`src/rtl/instr_sequencer.sv`:
```
// -----------------------------------------------------------------------------
// instr_sequencer
//   Front end that feeds a small register-file/ALU core. The host streams a
//   program in byte by byte (low byte first). A start pulse issues one 16-bit
//   word per clock on inst_out. The core's {zero, result} for each word is
//   captured into a result buffer, which the host reads back once in DONE.
//
// Ports
//   clk, rst_n             clock, asynchronous active-low reset
//   clear                  synchronous flush back to IDLE; beats every other input
//   load_valid/byte/ready  program byte stream (accepted on valid & ready)
//   start                  begin execution of the loaded program
//   inst_out/inst_valid    registered instruction bus towards the core
//   res_in/zero_in         core result and zero flag for the current inst_out
//   busy/done              state is RUN / state is DONE
//   prog_len               number of complete words loaded (0..DEPTH)
//   rd_en/rd_data/rd_valid result readback, one-cycle latency
// -----------------------------------------------------------------------------
module instr_sequencer #(
    parameter int          DEPTH = 8,
    parameter int          AW    = 3,
    parameter logic [15:0] NOP   = 16'h0004
) (
    input  logic          clk,
    input  logic          rst_n,
    input  logic          clear,
    input  logic          load_valid,
    input  logic [7:0]    load_byte,
    output logic          load_ready,
    input  logic          start,
    output logic [15:0]   inst_out,
    output logic          inst_valid,
    input  logic [7:0]    res_in,
    input  logic          zero_in,
    output logic          busy,
    output logic          done,
    output logic [AW:0]   prog_len,
    input  logic          rd_en,
    output logic [8:0]    rd_data,
    output logic          rd_valid
);

    typedef enum logic [1:0] {S_IDLE, S_RUN, S_DONE} state_t;

    localparam logic [AW:0]   LEN_FULL = (AW+1)'(DEPTH);
    localparam logic [AW:0]   LEN_ONE  = (AW+1)'(1);
    localparam logic [AW-1:0] PTR_ONE  = AW'(1);

    // Storage: not reset, contents only meaningful below prog_len.
    logic [15:0] prog_mem [DEPTH];
    logic [8:0]  res_mem  [DEPTH];

    state_t        state_q, state_d;
    logic [AW:0]   prog_len_q, prog_len_d;
    logic          phase_q, phase_d;
    logic [7:0]    lo_q, lo_d;
    logic [AW-1:0] pc_q, pc_d;
    logic [AW-1:0] rd_ptr_q, rd_ptr_d;
    logic [15:0]   inst_q, inst_d;
    logic          ivld_q, ivld_d;
    logic [8:0]    rd_data_q, rd_data_d;
    logic          rd_valid_q, rd_valid_d;

    logic          pw_en, rw_en;
    logic          start_ok, run_last, rd_last;
    logic [AW-1:0] pc_nxt;

    assign load_ready = (state_q != S_RUN) && (prog_len_q < LEN_FULL);
    assign busy       = (state_q == S_RUN);
    assign done       = (state_q == S_DONE);
    assign prog_len   = prog_len_q;
    assign inst_out   = inst_q;
    assign inst_valid = ivld_q;
    assign rd_data    = rd_data_q;
    assign rd_valid   = rd_valid_q;

    // A half-loaded word blocks start so the program never runs with a
    // dangling low byte.
    assign start_ok = start && (state_q != S_RUN) && (prog_len_q != '0) && !phase_q;
    assign pc_nxt   = pc_q + PTR_ONE;
    assign run_last = ({1'b0, pc_q} == (prog_len_q - LEN_ONE));
    assign rd_last  = ({1'b0, rd_ptr_q} == (prog_len_q - LEN_ONE));

    always_comb begin
        state_d    = state_q;
        prog_len_d = prog_len_q;
        phase_d    = phase_q;
        lo_d       = lo_q;
        pc_d       = pc_q;
        rd_ptr_d   = rd_ptr_q;
        inst_d     = inst_q;
        ivld_d     = ivld_q;
        rd_data_d  = rd_data_q;
        rd_valid_d = 1'b0;
        pw_en      = 1'b0;
        rw_en      = 1'b0;

        if (clear) begin
            state_d    = S_IDLE;
            prog_len_d = '0;
            phase_d    = 1'b0;
            pc_d       = '0;
            rd_ptr_d   = '0;
            inst_d     = NOP;
            ivld_d     = 1'b0;
            rd_data_d  = '0;
        end else if (state_q == S_RUN) begin
            // inst_q holds prog_mem[pc_q] this cycle; the core answers
            // combinationally, so capture now and present the next word.
            rw_en = 1'b1;
            pc_d  = pc_nxt;
            if (run_last) begin
                state_d = S_DONE;
                inst_d  = NOP;
                ivld_d  = 1'b0;
            end else begin
                inst_d = prog_mem[pc_nxt];
            end
        end else if (start_ok) begin
            state_d  = S_RUN;
            pc_d     = '0;
            rd_ptr_d = '0;
            inst_d   = prog_mem[0];
            ivld_d   = 1'b1;
        end else begin
            if (load_valid && load_ready) begin
                if (!phase_q) begin
                    lo_d    = load_byte;
                    phase_d = 1'b1;
                end else begin
                    pw_en      = 1'b1;
                    prog_len_d = prog_len_q + LEN_ONE;
                    phase_d    = 1'b0;
                end
                // Touching the program invalidates the result buffer view.
                state_d = S_IDLE;
            end
            if (state_q == S_DONE && rd_en) begin
                rd_data_d  = res_mem[rd_ptr_q];
                rd_valid_d = 1'b1;
                rd_ptr_d   = rd_last ? '0 : rd_ptr_q + PTR_ONE;
            end
        end
    end

    always_ff @(posedge clk or negedge rst_n) begin
        if (!rst_n) begin
            state_q    <= S_IDLE;
            prog_len_q <= '0;
            phase_q    <= 1'b0;
            lo_q       <= '0;
            pc_q       <= '0;
            rd_ptr_q   <= '0;
            inst_q     <= NOP;
            ivld_q     <= 1'b0;
            rd_data_q  <= '0;
            rd_valid_q <= 1'b0;
        end else begin
            state_q    <= state_d;
            prog_len_q <= prog_len_d;
            phase_q    <= phase_d;
            lo_q       <= lo_d;
            pc_q       <= pc_d;
            rd_ptr_q   <= rd_ptr_d;
            inst_q     <= inst_d;
            ivld_q     <= ivld_d;
            rd_data_q  <= rd_data_d;
            rd_valid_q <= rd_valid_d;
        end
    end

    always_ff @(posedge clk) begin
        if (pw_en) prog_mem[prog_len_q[AW-1:0]] <= {load_byte, lo_q};
        if (rw_en) res_mem[pc_q]                <= {zero_in, res_in};
    end

endmodule

```
`config.mk`:
```
export PLATFORM = asap7
export DESIGN_NAME = instr_sequencer
export DESIGN_NICKNAME = d
export VERILOG_FILES = /design/src/rtl/instr_sequencer.sv
export SDC_FILE = /design/constraint.sdc
export NUM_CORES = 1
export LEC_CHECK = 0
export BUFFER_PORTS_ARGS = -buffer_cell BUFx2_ASAP7_75t_R
export CAP_MARGIN = 20
export CORE_UTILIZATION = 60
export CORNER = BC
export CTS_CLUSTER_SIZE = 16
export DETAILED_ROUTE_END_ITERATION = 6
export PLACE_DENSITY = 0.8
export SYNTH_ARGS = -nofsm -noshare
export SYNTH_HDL_FRONTEND = slang
export SYNTH_SLANG_ARGS = --single-unit
```
`constraint.sdc`:
```
# times in ps, capacitances in fF
create_clock -name clk -period 280 [get_ports clk]
set_input_delay 56 -clock clk [delete_from_list [all_inputs] [get_ports clk]]
set_output_delay 56 -clock clk [all_outputs]
set_load 3 [all_outputs]
```
`asap7_excerpts/config.mk`:
```
# Excerpt of asap7/config.mk
# The design's config.mk overrides what is set with ?=.
export DONT_USE_CELLS          = *x1p*_ASAP7* *xp*_ASAP7*
export DONT_USE_CELLS          += SDF* ICG*
export IO_PLACER_H             ?= M4
export IO_PLACER_V             ?= M5
export PLACE_DENSITY ?= 0.60
export MIN_ROUTING_LAYER       ?= M2
export MIN_CLK_ROUTING_LAYER   ?= M4
export MAX_ROUTING_LAYER       ?= M7
```
`asap7_excerpts/tech.lef`:
```
# Excerpt of asap7/lef/asap7_tech_1x_201209.lef
LAYER M1
  TYPE ROUTING ;
  DIRECTION VERTICAL ;
  PITCH 0.036 ;
  WIDTH 0.018 ;
END M1
LAYER M2
  TYPE ROUTING ;
  DIRECTION HORIZONTAL ;
  WIDTH 0.018 ;
  PITCH 0.045 0.036 ;
END M2
LAYER M3
  TYPE ROUTING ;
  DIRECTION VERTICAL ;
  PITCH 0.036 ;
  WIDTH 0.018 ;
END M3
LAYER M4
  TYPE ROUTING ;
  DIRECTION HORIZONTAL ;
  PITCH 0.048 ;
  WIDTH 0.024 ;
END M4
LAYER M5
  TYPE ROUTING ;
  DIRECTION VERTICAL ;
  PITCH 0.048 ;
  WIDTH 0.024 ;
END M5
LAYER M6
  TYPE ROUTING ;
  DIRECTION HORIZONTAL ;
  PITCH 0.064 ;
  WIDTH 0.032 ;
END M6
LAYER M7
  TYPE ROUTING ;
  DIRECTION VERTICAL ;
  PITCH 0.064 ;
  WIDTH 0.032 ;
  TYPE ROUTING ;
  DIRECTION VERTICAL ;
END M7
# Excerpt of asap7/lef/asap7sc7p5t_28_R_1x_220121a.lef
SITE asap7sc7p5t
  CLASS CORE ;
  SIZE 0.054 BY 0.270 ;
END asap7sc7p5t
```
`asap7_excerpts/setRC.tcl`:
```
# Excerpt of asap7/setRC.tcl
# Resistance in kohm and capacitance in fF, per um of wire. Final timing uses extracted values instead.
set_layer_rc -layer M2 -resistance 4.62311E-02 -capacitance 1.84542E-01
set_layer_rc -layer M3 -resistance 3.63251E-02 -capacitance 1.53955E-01
set_layer_rc -layer M4 -resistance 2.03083E-02 -capacitance 1.89434E-01
set_layer_rc -layer M5 -resistance 1.93005E-02 -capacitance 1.71593E-01
set_layer_rc -layer M6 -resistance 1.18619E-02 -capacitance 1.76146E-01
set_layer_rc -layer M7 -resistance 1.25311E-02 -capacitance 1.47030E-01
set_wire_rc -signal -resistance 3.23151E-02 -capacitance 1.73323E-01
set_wire_rc -clock -resistance 5.13971E-02 -capacitance 1.44549E-01
```
`asap7_excerpts/cells.lib`:
```
/* Parts of the Liberty data used for synthesis and timing (excerpt, values as in the source). It
   holds, for a selection of cell families, the type with the most instances after synthesis of the
   first run. Some cells of the worst setup path after layout of the first run are included. Delay
   tables are given for some arcs of that path. The other tables are samples, cut to their first
   index points. Units and nominal conditions, the same in each file, are given once. Everything
   else is left out. */
/* asap7/lib/NLDM/asap7sc7p5t_AO_RVT_FF_nldm_211120.lib.gz */
library (asap7sc7p5t_AO_RVT_FF_nldm_211120) {
  delay_model : table_lookup;
  capacitive_load_unit (1,ff);
  leakage_power_unit : "1pW";
  time_unit : "1ps";
  voltage_unit : "1V";
  nom_temperature : 0;
  nom_voltage : 0.77;
  operating_conditions (PVT_0P77V_0C) {
    process : 1;
    temperature : 0;
    voltage : 0.77;
  }
  cell (AO21x1_ASAP7_75t_R) {
    area : 0.08748;
    leakage_power () {
      value : 82.0151;
    }
    pin (Y) {
      direction : output;
      function : "(A1 * A2) + (B)";
      max_capacitance : 46.08;
    }
    pin (A1) {
      direction : input;
      capacitance : 0.620008;
      rise_capacitance : 0.620008;
      fall_capacitance : 0.611597;
    }
    pin (A2) {
      direction : input;
      capacitance : 0.634173;
      rise_capacitance : 0.634173;
      fall_capacitance : 0.634001;
    }
    pin (B) {
      direction : input;
      capacitance : 0.634463;
      rise_capacitance : 0.626818;
      fall_capacitance : 0.634463;
    }
  }
}
/* asap7/lib/NLDM/asap7sc7p5t_INVBUF_RVT_FF_nldm_220122.lib.gz */
library (asap7sc7p5t_INVBUF_RVT_FF_nldm_211120) {
  lu_table_template (delay_template_7x7_x1) {
    variable_1 : input_net_transition;
    variable_2 : total_output_net_capacitance;
  }
  cell (BUFx2_ASAP7_75t_R) {
    area : 0.0729;
    pin (Y) {
      direction : output;
      function : "A";
      max_capacitance : 92.16;
      timing () {
        related_pin : "A";
        timing_sense : positive_unate;
        timing_type : combinational;
        cell_rise (delay_template_7x7_x1) {
          index_1 ("5, 10, 20, 40, 80, 160, 320");
          index_2 ("1.44, 2.88, 5.76, 11.52, 23.04, 46.08, 92.16");
          values ( \
            "12.833, 15.1458, 19.2469, 27.0069, 42.2618, 72.6543, 133.354", \
            "14.375, 16.6819, 20.7855, 28.5441, 43.7948, 74.1835, 134.892", \
            "17.1077, 19.4002, 23.4934, 31.2509, 46.5124, 76.8973, 137.61", \
            "20.8177, 23.184, 27.2907, 35.1222, 50.3904, 80.7705, 141.482", \
            "25.6039, 28.1015, 32.3042, 40.0777, 55.4388, 85.8452, 146.558", \
            "31.6728, 34.398, 38.8072, 46.5747, 61.8341, 92.0182, 152.527", \
            "38.4882, 41.6179, 46.4592, 54.3858, 69.8277, 100.137, 160.306" \
          );
        }
      }
    }
    pin (A) {
      direction : input;
      capacitance : 0.577042;
      rise_capacitance : 0.577042;
      fall_capacitance : 0.576706;
    }
  }
  cell (INVx1_ASAP7_75t_R) {
    area : 0.04374;
    leakage_power () {
      value : 32.6162;
    }
    pin (Y) {
      direction : output;
      function : "!A";
      max_capacitance : 46.08;
      timing () {
        related_pin : "A";
        timing_sense : negative_unate;
        timing_type : combinational;
        cell_rise (delay_template_7x7_x1) {
          index_1 ("5, 10, 20, 40, 80, 160, 320");
          index_2 ("0.72, 1.44, 2.88, 5.76, 11.52, 23.04, 46.08");
          values ( \
            "5.14806, 7.10554, 10.9386, 18.4988, 33.611, 63.8098, 124.057", \
            "6.61307, 8.77241, 12.5882, 20.1878, 35.2695, 65.3812, 125.717", \
            "8.68634, 11.5546, 16.0743, 23.6779, 38.7117, 68.7532, 129.057", \
            "11.5826, 15.3862, 21.4407, 30.6086, 45.8807, 76.0423, 136.01", \
            "15.5679, 20.7902, 28.861, 41.2033, 59.6935, 89.9615, 149.886", \
            "21.3729, 28.3053, 39.0587, 55.8996, 80.5968, 117.616, 178.899", \
            "30.1036, 39.2435, 53.6985, 75.924, 109.691, 159.007, 233.942" \
          );
        }
      }
    }
    pin (A) {
      direction : input;
      capacitance : 0.683716;
      rise_capacitance : 0.683678;
      fall_capacitance : 0.683716;
    }
  }
}
/* asap7/lib/NLDM/asap7sc7p5t_OA_RVT_FF_nldm_211120.lib.gz */
library (asap7sc7p5t_OA_RVT_FF_nldm_211120) {
  cell (OA211x2_ASAP7_75t_R) {
    area : 0.11664;
    leakage_power () {
      value : 109.87;
    }
    pin (Y) {
      direction : output;
      function : "(A1 * B * C) + (A2 * B * C)";
      max_capacitance : 92.16;
    }
    pin (A1) {
      direction : input;
      capacitance : 0.541166;
      rise_capacitance : 0.536639;
      fall_capacitance : 0.541166;
    }
    pin (A2) {
      direction : input;
      capacitance : 0.570419;
      rise_capacitance : 0.570067;
      fall_capacitance : 0.570419;
    }
    pin (B) {
      direction : input;
      capacitance : 0.437017;
      rise_capacitance : 0.437017;
      fall_capacitance : 0.430291;
    }
    pin (C) {
      direction : input;
      capacitance : 0.447261;
      rise_capacitance : 0.447261;
      fall_capacitance : 0.439142;
    }
  }
}
/* asap7/lib/NLDM/asap7sc7p5t_SIMPLE_RVT_FF_nldm_211120.lib.gz */
library (asap7sc7p5t_SIMPLE_RVT_FF_nldm_250407) {
  power_lut_template (power_template_7x7) {
    variable_1 : input_transition_time;
    variable_2 : total_output_net_capacitance;
  }
  cell (NAND2x1_ASAP7_75t_R) {
    area : 0.08748;
    cell_leakage_power : 73.0228;
    leakage_power () {
      value : 73.0228;
    }
    pin (Y) {
      direction : output;
      function : "(!A) + (!B)";
      max_capacitance : 46.08;
      internal_power () {
        related_pin : "B";
        rise_power (power_template_7x7) {
          index_1 ("5, 10");
          index_2 ("0.72, 1.44");
          values ( \
            "0.258992, 0.283162", \
            "0.236216, 0.257186" \
          );
        }
      }
    }
    pin (A) {
      direction : input;
      capacitance : 1.07898;
      rise_capacitance : 1.07898;
      fall_capacitance : 1.04531;
    }
    pin (B) {
      direction : input;
      capacitance : 1.08055;
      rise_capacitance : 1.07894;
      fall_capacitance : 1.08055;
    }
  }
}
/* asap7/lib/NLDM/asap7sc7p5t_SEQ_RVT_FF_nldm_220123.lib */
library (asap7sc7p5t_SEQ_RVT_FF_nldm_220123) {
  lu_table_template (delay_template_7x7) {
    variable_1 : input_net_transition;
    variable_2 : total_output_net_capacitance;
  }
  power_lut_template (passive_power_template_7x1) {
    variable_1 : input_transition_time;
  }
  cell (DFFASRHQNx1_ASAP7_75t_R) {
    area : 0.37908;
    pin (QN) {
      direction : output;
      function : "IQN";
      max_capacitance : 46.08;
      timing () {
        related_pin : "CLK";
        timing_sense : non_unate;
        timing_type : rising_edge;
        cell_fall (delay_template_7x7) {
          index_1 ("5, 10, 20, 40, 80, 160, 320");
          index_2 ("0.72, 1.44, 2.88, 5.76, 11.52, 23.04, 46.08");
          values ( \
            "36.5224, 40.4407, 46.7566, 56.3899, 71.9257, 99.6584, 153.253", \
            "38.0546, 41.9779, 48.2945, 57.9249, 73.4601, 101.169, 154.744", \
            "40.8568, 44.7739, 51.0991, 60.73, 76.2625, 103.966, 157.508", \
            "45.0069, 48.9207, 55.2367, 64.8754, 80.4174, 108.155, 161.747", \
            "50.5199, 54.4289, 60.7485, 70.3828, 85.9414, 113.695, 167.257", \
            "57.7569, 61.6462, 67.9493, 77.5765, 93.1119, 120.851, 174.49", \
            "66.8251, 70.6945, 76.9778, 86.5942, 102.135, 129.85, 183.41" \
          );
        }
      }
    }
    pin (CLK) {
      direction : input;
      capacitance : 0.503152;
      rise_capacitance : 0.503152;
      fall_capacitance : 0.502958;
    }
    pin (D) {
      direction : input;
      capacitance : 0.623429;
      rise_capacitance : 0.623429;
      fall_capacitance : 0.620511;
    }
    pin (RESETN) {
      direction : input;
      capacitance : 0.802909;
      rise_capacitance : 0.802909;
      fall_capacitance : 0.800303;
    }
    pin (SETN) {
      direction : input;
      capacitance : 1.16446;
      rise_capacitance : 1.16211;
      fall_capacitance : 1.16446;
    }
    ff (IQN,IQNN) {
      clear : "!SETN";
      clocked_on : "CLK";
      next_state : "!D";
      preset : "!RESETN";
    }
  }
  cell (DFFHQNx1_ASAP7_75t_R) {
    area : 0.2916;
    leakage_power () {
      value : 150.698;
    }
    pin (QN) {
      direction : output;
      function : "IQN";
      max_capacitance : 46.08;
    }
    pin (CLK) {
      direction : input;
      capacitance : 0.52201;
      rise_capacitance : 0.517449;
      fall_capacitance : 0.52201;
      internal_power () {
        when : "(!D * !QN)";
        fall_power (passive_power_template_7x1) {
          index_1 ("5, 10");
          values ( \
            "0.729938, 0.724046" \
          );
        }
      }
    }
    pin (D) {
      direction : input;
      capacitance : 0.62135;
      rise_capacitance : 0.62135;
      fall_capacitance : 0.619256;
    }
    ff (IQN,IQNN) {
      clocked_on : "CLK";
      next_state : "!D";
    }
  }
}
```
# Use of the excerpt's cells after synthesis of the first run
# synth_cells_by_type
lib_cell,n,total_area_um2
NAND2x1,203,17.758
DFFHQNx1,200,58.320
INVx1,143,6.255
AO21x1,128,11.197
OA211x2,108,12.597
BUFx2,78,5.686
DFFASRHQNx1,48,18.196
types not in the excerpt (32),445,45.679
total,1353,175.689

# Worst setup path after layout of the first run, arc by arc
# Extracted parasitics: loads include the wires, and delays are computed at the effective capacitance, not at the whole load.
# layout_path_start
kind,reg2out
launch_clk_at_ps,74.3
# layout_arcs
lib_cell,pins,edges,wire_delay_in_ps,input_slew_ps,output_load_fF,cell_delay_ps,t_out_ps
DFFASRHQNx1,CLK -> QN,rise -> fall,0.0,13.6,9.01,66.2,140.4
INVx1,A -> Y,fall -> rise,1.7,60.7,6.02,36.3,178.5
BUFx2,A -> Y,rise -> rise,0.1,49.5,3.26,24.7,203.3
# layout_path_end
arrival_time_ps,203.7
required_time_ps,224.0
slack_ps,20.3

==> reports/metrics.csv, run 1 <==
metric,value,unit
pre_cts_ws,35.9,ps
worst_ep_arrival_time,204,ps
grt.total_usage,0.113,
fmax,3850,MHz
slowest_stage,DFFASRHQNx1,
wl_per_cell,2.20,um
crit_chain,INVx1 > BUFx2,
hold-worst-slack,4.81,ps
period_share,0.928,
fin_nets,1437,
drive_gt1_frac,0.313,
hpwl,2260,um
dieWidth,19.1,um
p_leak,123,nW
io_pins,57,
grt_max_degree,64,
totalPowerFinal,3.49,mW
slew_violations,0,
place.gp.congestion,0.563,
hold_buffers,2,
hold_violations,0,
drt_iter0_drc,230,
synthCells,1353,
fillers,1501,
dr.pass1.iters,4,
clock-sinks,248,
path_clk_slew,14,ps
wl,3430,um
diodes,0,
ys_ff_latch,248,
cts_buffer_depth,3,
synth-compound-area-share,0.261,
yosysWarnings,1,
cp_num_buf_inv,2,
h-tree-depth,1,
tightest_slew,115,ps
status,completed,
seq_area,76.5,um2
required,224,ps
synth-adder-area-share,0,
drc_errors,0,
via_per_inst,7.59,
globalRouteOverflowTotal,0,
grt_pass1_wl,5360,um
crit_path_start_kind,flop,
synth_area,176,um2
portBuffers,56,
clk_latency,74,ps
critPathKind,reg2out,
coreArea,290,um2
rsz0062_at_grt,false,
syn2layout_area_growth,6.80,%
cts-root-buf,BUFx4,
crit_family,flip-flops,
cts_setup_buffers,0,
grt_pass1_vias,10300,
multi_input_area,83.7,um2
rows,63,
syn_area_per_cell,0.130,um2
antenna_left,0,
synth-xor-area-share,0.00730,
cts_tree,done,
cts_buffers,29,
setup_viol,0,
dieHeight,19.1,um
worst_ir_drop_vdd,0.00722,V
num_vias,11900,
start_util,0.605,
worst_path_largest_cell_delay,66,ps
timing.setup.tns,0,ps
final.min_clock_period,260,ps
power_density,18600,nW/um2
critPathMaxFanout,9,
end_kind,output port,
synthSimpleGateAreaFrac,0.208,
setup_slack,20.3,ps
maxSlewHeadroom,0.640,
synth_comb_area_leader,compound AO/OA/AOI/OAI gates,
skew,5.37,ps
synth.distinct_cells,39,
yosysSeqAreaShare,0.436,
cap_violations,0,
hp-class,in2reg,
ctsResizeCount,0,
die_area,365,um2
worst register-to-register path: cells and delay by family (launching register included):
kind / cells / stage delay (ps)
buf+inv: 1 / 17
compound gates: 2 / 51
flops: 1 / 59
simple gates: 3 / 114
final cells by class:
| cell class | instances | share of cell area |
|---|---|---|
| Clock buffer | 52 | 0.0410 |
| Clock inverter | 1 | 0.000389 |
| Inverter | 148 | 0.0349 |
| Multi-Input combinational cell | 847 | 0.446 |
| Timing Repair Buffer | 92 | 0.0393 |
| Tie cell | 48 | 0.0112 |
| Sequential cell | 248 | 0.408 |
| Tap cell | 126 | 0.0196 |
registers in the layout, summed over array words and instances (netlist names):
signal,flops
prog_mem,128
res_mem,72
inst_out,16
rd_data,9
lo_q,8
prog_len,4
pc_q,3
rd_ptr_q,3
state_q,2
inst_valid,1
phase_q,1
rd_valid,1
path summary, 6_finish.rpt:
path | startpoint | endpoint | slack [ps] | cells past startpoint
worst min register to register | prog_mem[2][2] | prog_mem[2][2] | 36 | 1
min in group asynchronous | rst_n | inst_out[3] | 8 | 2
worst max-delay path | prog_len[1] | prog_len[1] | 20 | 2
worst min-delay path | res_in[2] | res_mem[3][2] | 5 | 2
max in group asynchronous | rst_n | inst_out[9] | 211 | 3
worst max register to register | state_q[1] | prog_mem[1][13] | 33 | 6
routing by layer:
metal	wire (um)	GRT usage	up-vias
M3	1580	0.218	742
M6	2	0	0
M5	84	0.0207	2
M1	-	-	4551
M4	404	0.0225	89
M7	0	0	-
M2	1360	0.292	6478
logic make-up (layout without fill, tap and decap cells):
kind of cell              after synthesis  after routing
other                                   1             48
AOI/OAI and AO/OA                     431            431
DFF                                   248            248
buffers and inverters                 257            293
xor gates and xnor gates                8              8
and+or+nand+nor                       408            408
synthesized netlist by cell type:
cell type    instances  share of area
AO21x1             128          0.064
NAND2x1            203           0.10
AO221x1              3         0.0025
AND2x4               2         0.0017
BUFx6f               5         0.0041
AND5x1               1        0.00066
OA22x2               1        0.00083
OR4x1                5         0.0029
AO32x1               1        0.00066
AO22x1               1        0.00075
OAI21x1             33          0.022
DFFHQNx1           200           0.33
AOI22x1             15          0.012
BUFx2               78          0.032
AND3x2               1        0.00058
TIEHIx1              1        0.00025
AND2x2              60          0.030
INVx2                5         0.0017
OR3x1               35          0.017
AO211x2              1         0.0013
BUFx4f               2         0.0013
AO222x2              1         0.0010
AND4x1               5         0.0029
AO21x2               2         0.0012
XNOR2x2              8         0.0073
DFFASRHQNx1         48           0.10
OA21x2             104          0.060
BUFx3               23          0.011
OA211x2            108          0.072
NOR2x1              60          0.030
BUFx12f              1         0.0015
NOR2x2               3         0.0025
NAND2x2              1        0.00083
INVx1              143          0.036
AOI21x1             32          0.021
AOI211x1             1         0.0010
AND3x1              25          0.012
OR2x2                4         0.0020
AND3x4               3         0.0035
stage by stage:
step	instance area, um2	instances	utilization
after global routing	188	1562	0.646
after global placement	180	1507	0.619
after CTS	188	1562	0.646
final	188	1562	0.646
after floorplan	178	1400	-
after detailed placement	180	1507	0.619
report_power, final:
group          leakage, nW  switching [mW]  total (mW)  internal, mW
Clock                 6.49           0.484        1.16         0.679
Combinational         83.2           0.294       0.650         0.356
Sequential            32.9           0.155        1.68          1.52
Total                  123           0.933        3.49          2.56
cell usage in the layout (no fill, tap or decap), types with 5 or more instances in the layout:
cell type and instances:
NAND2x1 203, DFFHQNx1 200, INVx1 143, AO21x1 128, OA211x2 108, OA21x2 104
BUFx2 70, AND2x2 60, NOR2x1 60, DFFASRHQNx1 48, TIEHIx1 48, OR3x1 35
OAI21x1 33, AOI21x1 32, BUFx3 31, BUFx8 30, AND3x1 25, AOI22x1 15
XNOR2x2 8, INVx2 5, AND4x1 5, OR4x1 5, BUFx4f 5
Note: power is estimated with default switching activity, not from simulation.
==> inputs of run 2 (changes only) <==
Settings changed: CORE_UTILIZATION 60 to 30, PLACE_DENSITY 0.8 to unset.
==> run 2 against run 1 <==
Power is 0.25% higher; critical path depth stayed put; routed wire length is 6.3% higher; first-iteration DRC count is 17% higher; maximum frequency is 0.85% higher; via count is 3.0% lower; clock skew is 1.5 ps higher; final cell count is 2.0% higher; core utilization is 32 points lower; sequential cell count stayed put; combinational power hardly changed; non-clock buffer count is 2 higher; critical path type unchanged; critical endpoint is now prog_len[0].
==> reports/metrics.csv, run 2 (same netlist as run 1, synthesis figures left out) <==
metric,value,unit,change
cts_buffers,19,,was 29
hold_violations,0,,unchanged
skew,6.86,ps,was 5.37 ps
status,completed,,unchanged
fin_nets,1429,,was 1437
switchingPower,955,uW,was 933 uW
pre_cts_ws,39.7,ps,was 35.9 ps
dr.pass1.iters,4,,unchanged
dieHeight,26.2,um,was 19.1 um
drive_gt1_frac,0.303,,was 0.313
io_pins,57,,unchanged
required,224,ps,about the same
grt_max_degree,45,,was 64
stdcell_area,189,um2,was 188 um2
die_area,686,um2,was 365 um2
hold-worst-slack,6.97,ps,was 4.81 ps
start_util,0.303,,was 0.605
antenna_left,0,,unchanged
coreArea,580,um2,was 290 um2
via_per_inst,7.22,,was 7.59
period_share,0.920,,was 0.928
critPathMaxFanout,11,,was 9
dieWidth,26.2,um,was 19.1 um
cts_buffer_depth,3,,unchanged
power_frac_clock,0.333,,about the same
ctsResizeCount,0,,unchanged
slowest_stage,DFFASRHQNx1,,unchanged
wl,3650,um,was 3430 um
drc_errors,0,,unchanged
worst_ep_arrival_time,202,ps,was 204 ps
grt_pass1_vias,10500,,was 10300
post_dp_cell_area,182,um2,was 180 um2
num_vias,11500,,was 11900
switching_share,0.273,,was 0.267
p_comb_frac,0.186,,about the same
grt_pass1_wl,5690,um,was 5360 um
final.min_clock_period,258,ps,was 260 ps
diodes,0,,unchanged
drt_iter0_drc,270,,was 230
grt.total_usage,0.0645,,was 0.113
place.gp.congestion,0.544,,was 0.563
hp-class,in2reg,,unchanged
largest_register_ffs,128,,unchanged
end_kind,output port,,unchanged
cap_violations,0,,unchanged
p_leak,123,nW,about the same
power_density,18500,nW/um2,was 18600 nW/um2
final_cell_mix,"NAND2x1, DFFHQNx1, INVx1",,unchanged
hpwl,2480,um,was 2260 um
cts_setup_buffers,0,,unchanged
fillers,2674,,was 1501
tightest_slew,152,ps,was 115 ps
clock-sinks,248,,unchanged
cp_num_buf_inv,2,,unchanged
setup_slack,22.4,ps,was 20.3 ps
crit_family,flip-flops,,unchanged
worst-r2r-setup-slack,32,ps,was 33 ps
crit_path_start_kind,flop,,unchanged
multi_input_area,83.7,um2,unchanged
cts_tree,done,,unchanged
cts-root-buf,BUFx8,,was BUFx4
slew_violations,0,,unchanged
timing.setup.tns,0,ps,unchanged
clk_latency,67,ps,was 74 ps
wl_per_cell,2.29,um,was 2.20 um
worst_path_largest_cell_delay,69,ps,was 66 ps
seqPwrFrac,0.481,,about the same
maxSlewHeadroom,0.526,,was 0.640
final_common_cell,NAND2x1,,unchanged
fmax,3880,MHz,was 3850 MHz
hold_buffers,0,,was 2
path_clk_slew,13,ps,was 14 ps
globalRouteOverflowTotal,0,,unchanged
worst_ir_drop_vdd,0.00710,V,was 0.00722 V
syn2layout_area_growth,7.39,%,was 6.80%
critPathKind,reg2out,,unchanged
rows,89,,was 63
seq_area,76.5,um2,unchanged
p_int,2.54,mW,was 2.56 mW
setup_viol,0,,unchanged
h-tree-depth,1,,unchanged
crit_chain,INVx1 > BUFx2,,unchanged
rsz0062_at_grt,false,,unchanged
portBuffers,56,,unchanged
totalPowerFinal,3.50,mW,was 3.49 mW
[run 2: through the flow]
step	util	std cells
global route	0.325	1594
detailed placement	0.313	1563
CTS	0.325	1594
floorplan	-	1400
finish	0.325	1594
global placement	0.313	1563
[run 2: worst paths after layout]
path / from / to / cells past startpoint
setup / recovery: prog_len[0] / prog_len[0] / 2
hold / removal: clear / phase_q / 2
setup reg to reg: prog_len[2] / inst_out[3] / 5
hold reg to reg: prog_mem[2][2] / prog_mem[2][2] / 1
max in group asynchronous: rst_n / lo_q[5] / 2
min in group asynchronous: rst_n / inst_out[0] / 1
[run 2: area by class of cell]
| type | count | area share |
|---|---|---|
| clock inverters | 2 | 0.00116 |
| well taps | 178 | 0.0275 |
| inverters | 148 | 0.0347 |
| tie cells | 48 | 0.0111 |
| flip-flops and latches | 248 | 0.406 |
| clock buffers | 29 | 0.0358 |
| multi-input cells | 847 | 0.443 |
| repair buffers | 94 | 0.0408 |
[run 2: metal layers]
layer / global-route usage / vias up / wire [um]
M7: 0 / - / 0
M4: 0.0123 / 67 / 227
M2: 0.162 / 6489 / 1600
M3: 0.127 / 427 / 1720
M1: - / 4523 / -
M6: 0 / 0 / 0
M5: 0.0126 / 2 / 96
[run 2: power by group through the flow]
stage                     clock network [mW]  logic, mW  registers [mW]
after global routing                    1.22      0.686            1.69
after floorplan                            0      0.623            1.66
final                                   1.17      0.651            1.68
after global placement                     0      0.648            1.72
after detailed placement                   0      0.651            1.72
after CTS                               1.18      0.654            1.69
==> inputs of run 3 (changes only) <==
Settings changed: SLEW_MARGIN set to 10.
Clock period 280 ps to 330 ps, I/O delays scaled along.
==> run 3 against run 2 <==
Worst hold slack better by 4.2 ps; sequential cell count is the same; largest cell class unchanged; register-to-register slack improved by 35 ps; via count is 0.82% lower; critical path depth is 4 higher.
==> reports/metrics.csv, run 3 (same netlist as run 1, synthesis figures left out) <==
metric,value,unit,change
wl_per_cell,2.35,um,was 2.29 um
maxSlewHeadroom,0.580,,was 0.526
place.gp.congestion,0.524,,was 0.544
hpwl,2470,um,was 2480 um
syn2layout_area_growth,6.46,%,was 7.39%
drc_errors,0,,unchanged
io_pins,57,,unchanged
grt_pass1_wl,5670,um,was 5690 um
num_vias,11400,,was 11500
hp-class,in2async,,was in2reg
path_clk_slew,12,ps,was 13 ps
globalRouteOverflowTotal,0,,unchanged
clk_latency,65,ps,was 67 ps
period_share,0.797,,
dr.pass1.iters,4,,unchanged
tightest_slew,134,ps,was 152 ps
fmax,3800,MHz,
cts_tree,done,,unchanged
die_area,686,um2,unchanged
final_common_cell,NAND2x1,,unchanged
end_kind,flop,,was output port
critPathKind,reg2reg,,was reg2out
setup_viol,0,,unchanged
grt_pass1_vias,10400,,was 10500
drive_gt1_frac,0.295,,was 0.303
cp_num_buf_inv,1,,was 2
antenna_left,0,,unchanged
rows,89,,unchanged
grt.total_usage,0.0649,,was 0.0645
status,completed,,unchanged
p_leak,121,nW,was 123 nW
hold_buffers,0,,unchanged
coreArea,580,um2,unchanged
via_per_inst,7.23,,was 7.22
crit_chain,BUFx3 > AND2x2 > OA21x2 > OA21x2 > AO21x1 > AOI22x1,,was INVx1 > BUFx2
drt_iter0_drc,202,,was 270
fin_nets,1413,,was 1429
cap_violations,0,,unchanged
grt_max_degree,52,,was 45
hold-worst-slack,11.1,ps,was 6.97 ps
rsz0062_at_grt,false,,unchanged
worst_path_largest_cell_delay,71,ps,was 69 ps
start_util,0.303,,unchanged
timing.setup.tns,0,ps,unchanged
slew_violations,0,,unchanged
crit_family,compound AO/OA/AOI/OAI gates,,was flip-flops
cts-root-buf,BUFx8,,unchanged
largest_register_ffs,128,,unchanged
hold_violations,0,,unchanged
dieWidth,26.2,um,unchanged
cts_setup_buffers,0,,unchanged
ctsResizeCount,0,,unchanged
worst_ep_arrival_time,310,ps,was 202 ps
slowest_stage,DFFASRHQNx1,,unchanged
portBuffers,56,,unchanged
dieHeight,26.2,um,unchanged
final_cell_mix,"NAND2x1, DFFHQNx1, INVx1",,unchanged
power_density,15700,nW/um2,was 18500 nW/um2
crit_path_start_kind,flop,,unchanged
required,377,ps,was 224 ps
diodes,0,,unchanged
final.min_clock_period,263,ps,
cts_buffer_depth,3,,unchanged
h-tree-depth,1,,unchanged
worst_ir_drop_vdd,0.00522,V,was 0.00710 V
clock-sinks,248,,unchanged
startpoint,pc_q[1],,was prog_len[0]
cpMostUsedCell,OA21x2,,
skew,5.71,ps,was 6.86 ps
reg2reg_from,pc_q[1],,was prog_len[2]
critPathMaxFanout,31,,was 11
wl,3700,um,was 3650 um
cts_buffers,19,,unchanged
-- run 3: cell count changes in the layout (fill, tap and decap cells not counted), sizes merged --
cell	delta
BUF	-15
CKINVDC	+1
INV	-2
-- run 3: metrics by stage --
| stage | power, mW | cells | util | worst slack (ps) | area [um2] |
|---|---|---|---|---|---|
| 2_1_floorplan | 1.94 | 1400 | - | 96.1 | 178 |
| 3_3_place_gp | 2.01 | 1547 | 0.311 | 55.6 | 180 |
| 3_5_place_dp | 2.01 | 1547 | 0.311 | 53.8 | 180 |
| 4_1_cts | 2.94 | 1578 | 0.322 | 68.3 | 187 |
| 5_1_grt | 3.01 | 1578 | 0.322 | 59.4 | 187 |
| 6_report | 2.93 | 1578 | 0.322 | 67.0 | 187 |
-- run 3: final timing paths --
check | endpoint | slack [ps] | depth (start not counted)
worst max register to register | inst_out[10] | 67 | 6
worst min register to register | prog_mem[1][2] | 36 | 1
max in group asynchronous | lo_q[6] | 249 | 2
worst min-delay path | inst_out[0] | 11 | 1
min in group clk | phase_q | 19 | 2
worst max-delay path | inst_out[10] | 67 | 6
-- run 3: cell type report --
cell class / count / area [um2]
clock buffer: 30 / 6.46
fill: 2645 / 393
tie: 48 / 2.10
clock inverter: 1 / 0.321
multi-input combinational: 847 / 83.7
tap: 178 / 5.19
timing repair buffer: 78 / 6.24
inverter: 148 / 6.55
sequential: 248 / 76.5
-- run 3: report_power, final --
| part | switching (mW) | total, mW | internal (mW) |
|---|---|---|---|
| registers | 0.129 | 1.42 | 1.29 |
| logic | 0.253 | 0.554 | 0.301 |
| clock network | 0.423 | 0.951 | 0.527 |
| total | 0.805 | 2.93 | 2.12 |
-- run 3: metal layers --
layer / wire length, um / vias up / global-route usage / share of wire
M7: 0 / - / 0 / 0
M6: 0 / 0 / 0 / 0
M5: 70 / 0 / 0.0114 / 0.019
M4: 240 / 63 / 0.0115 / 0.065
M3: 1800 / 430 / 0.133 / 0.49
M2: 1590 / 6430 / 0.159 / 0.43
M1: - / 4491 / - / -
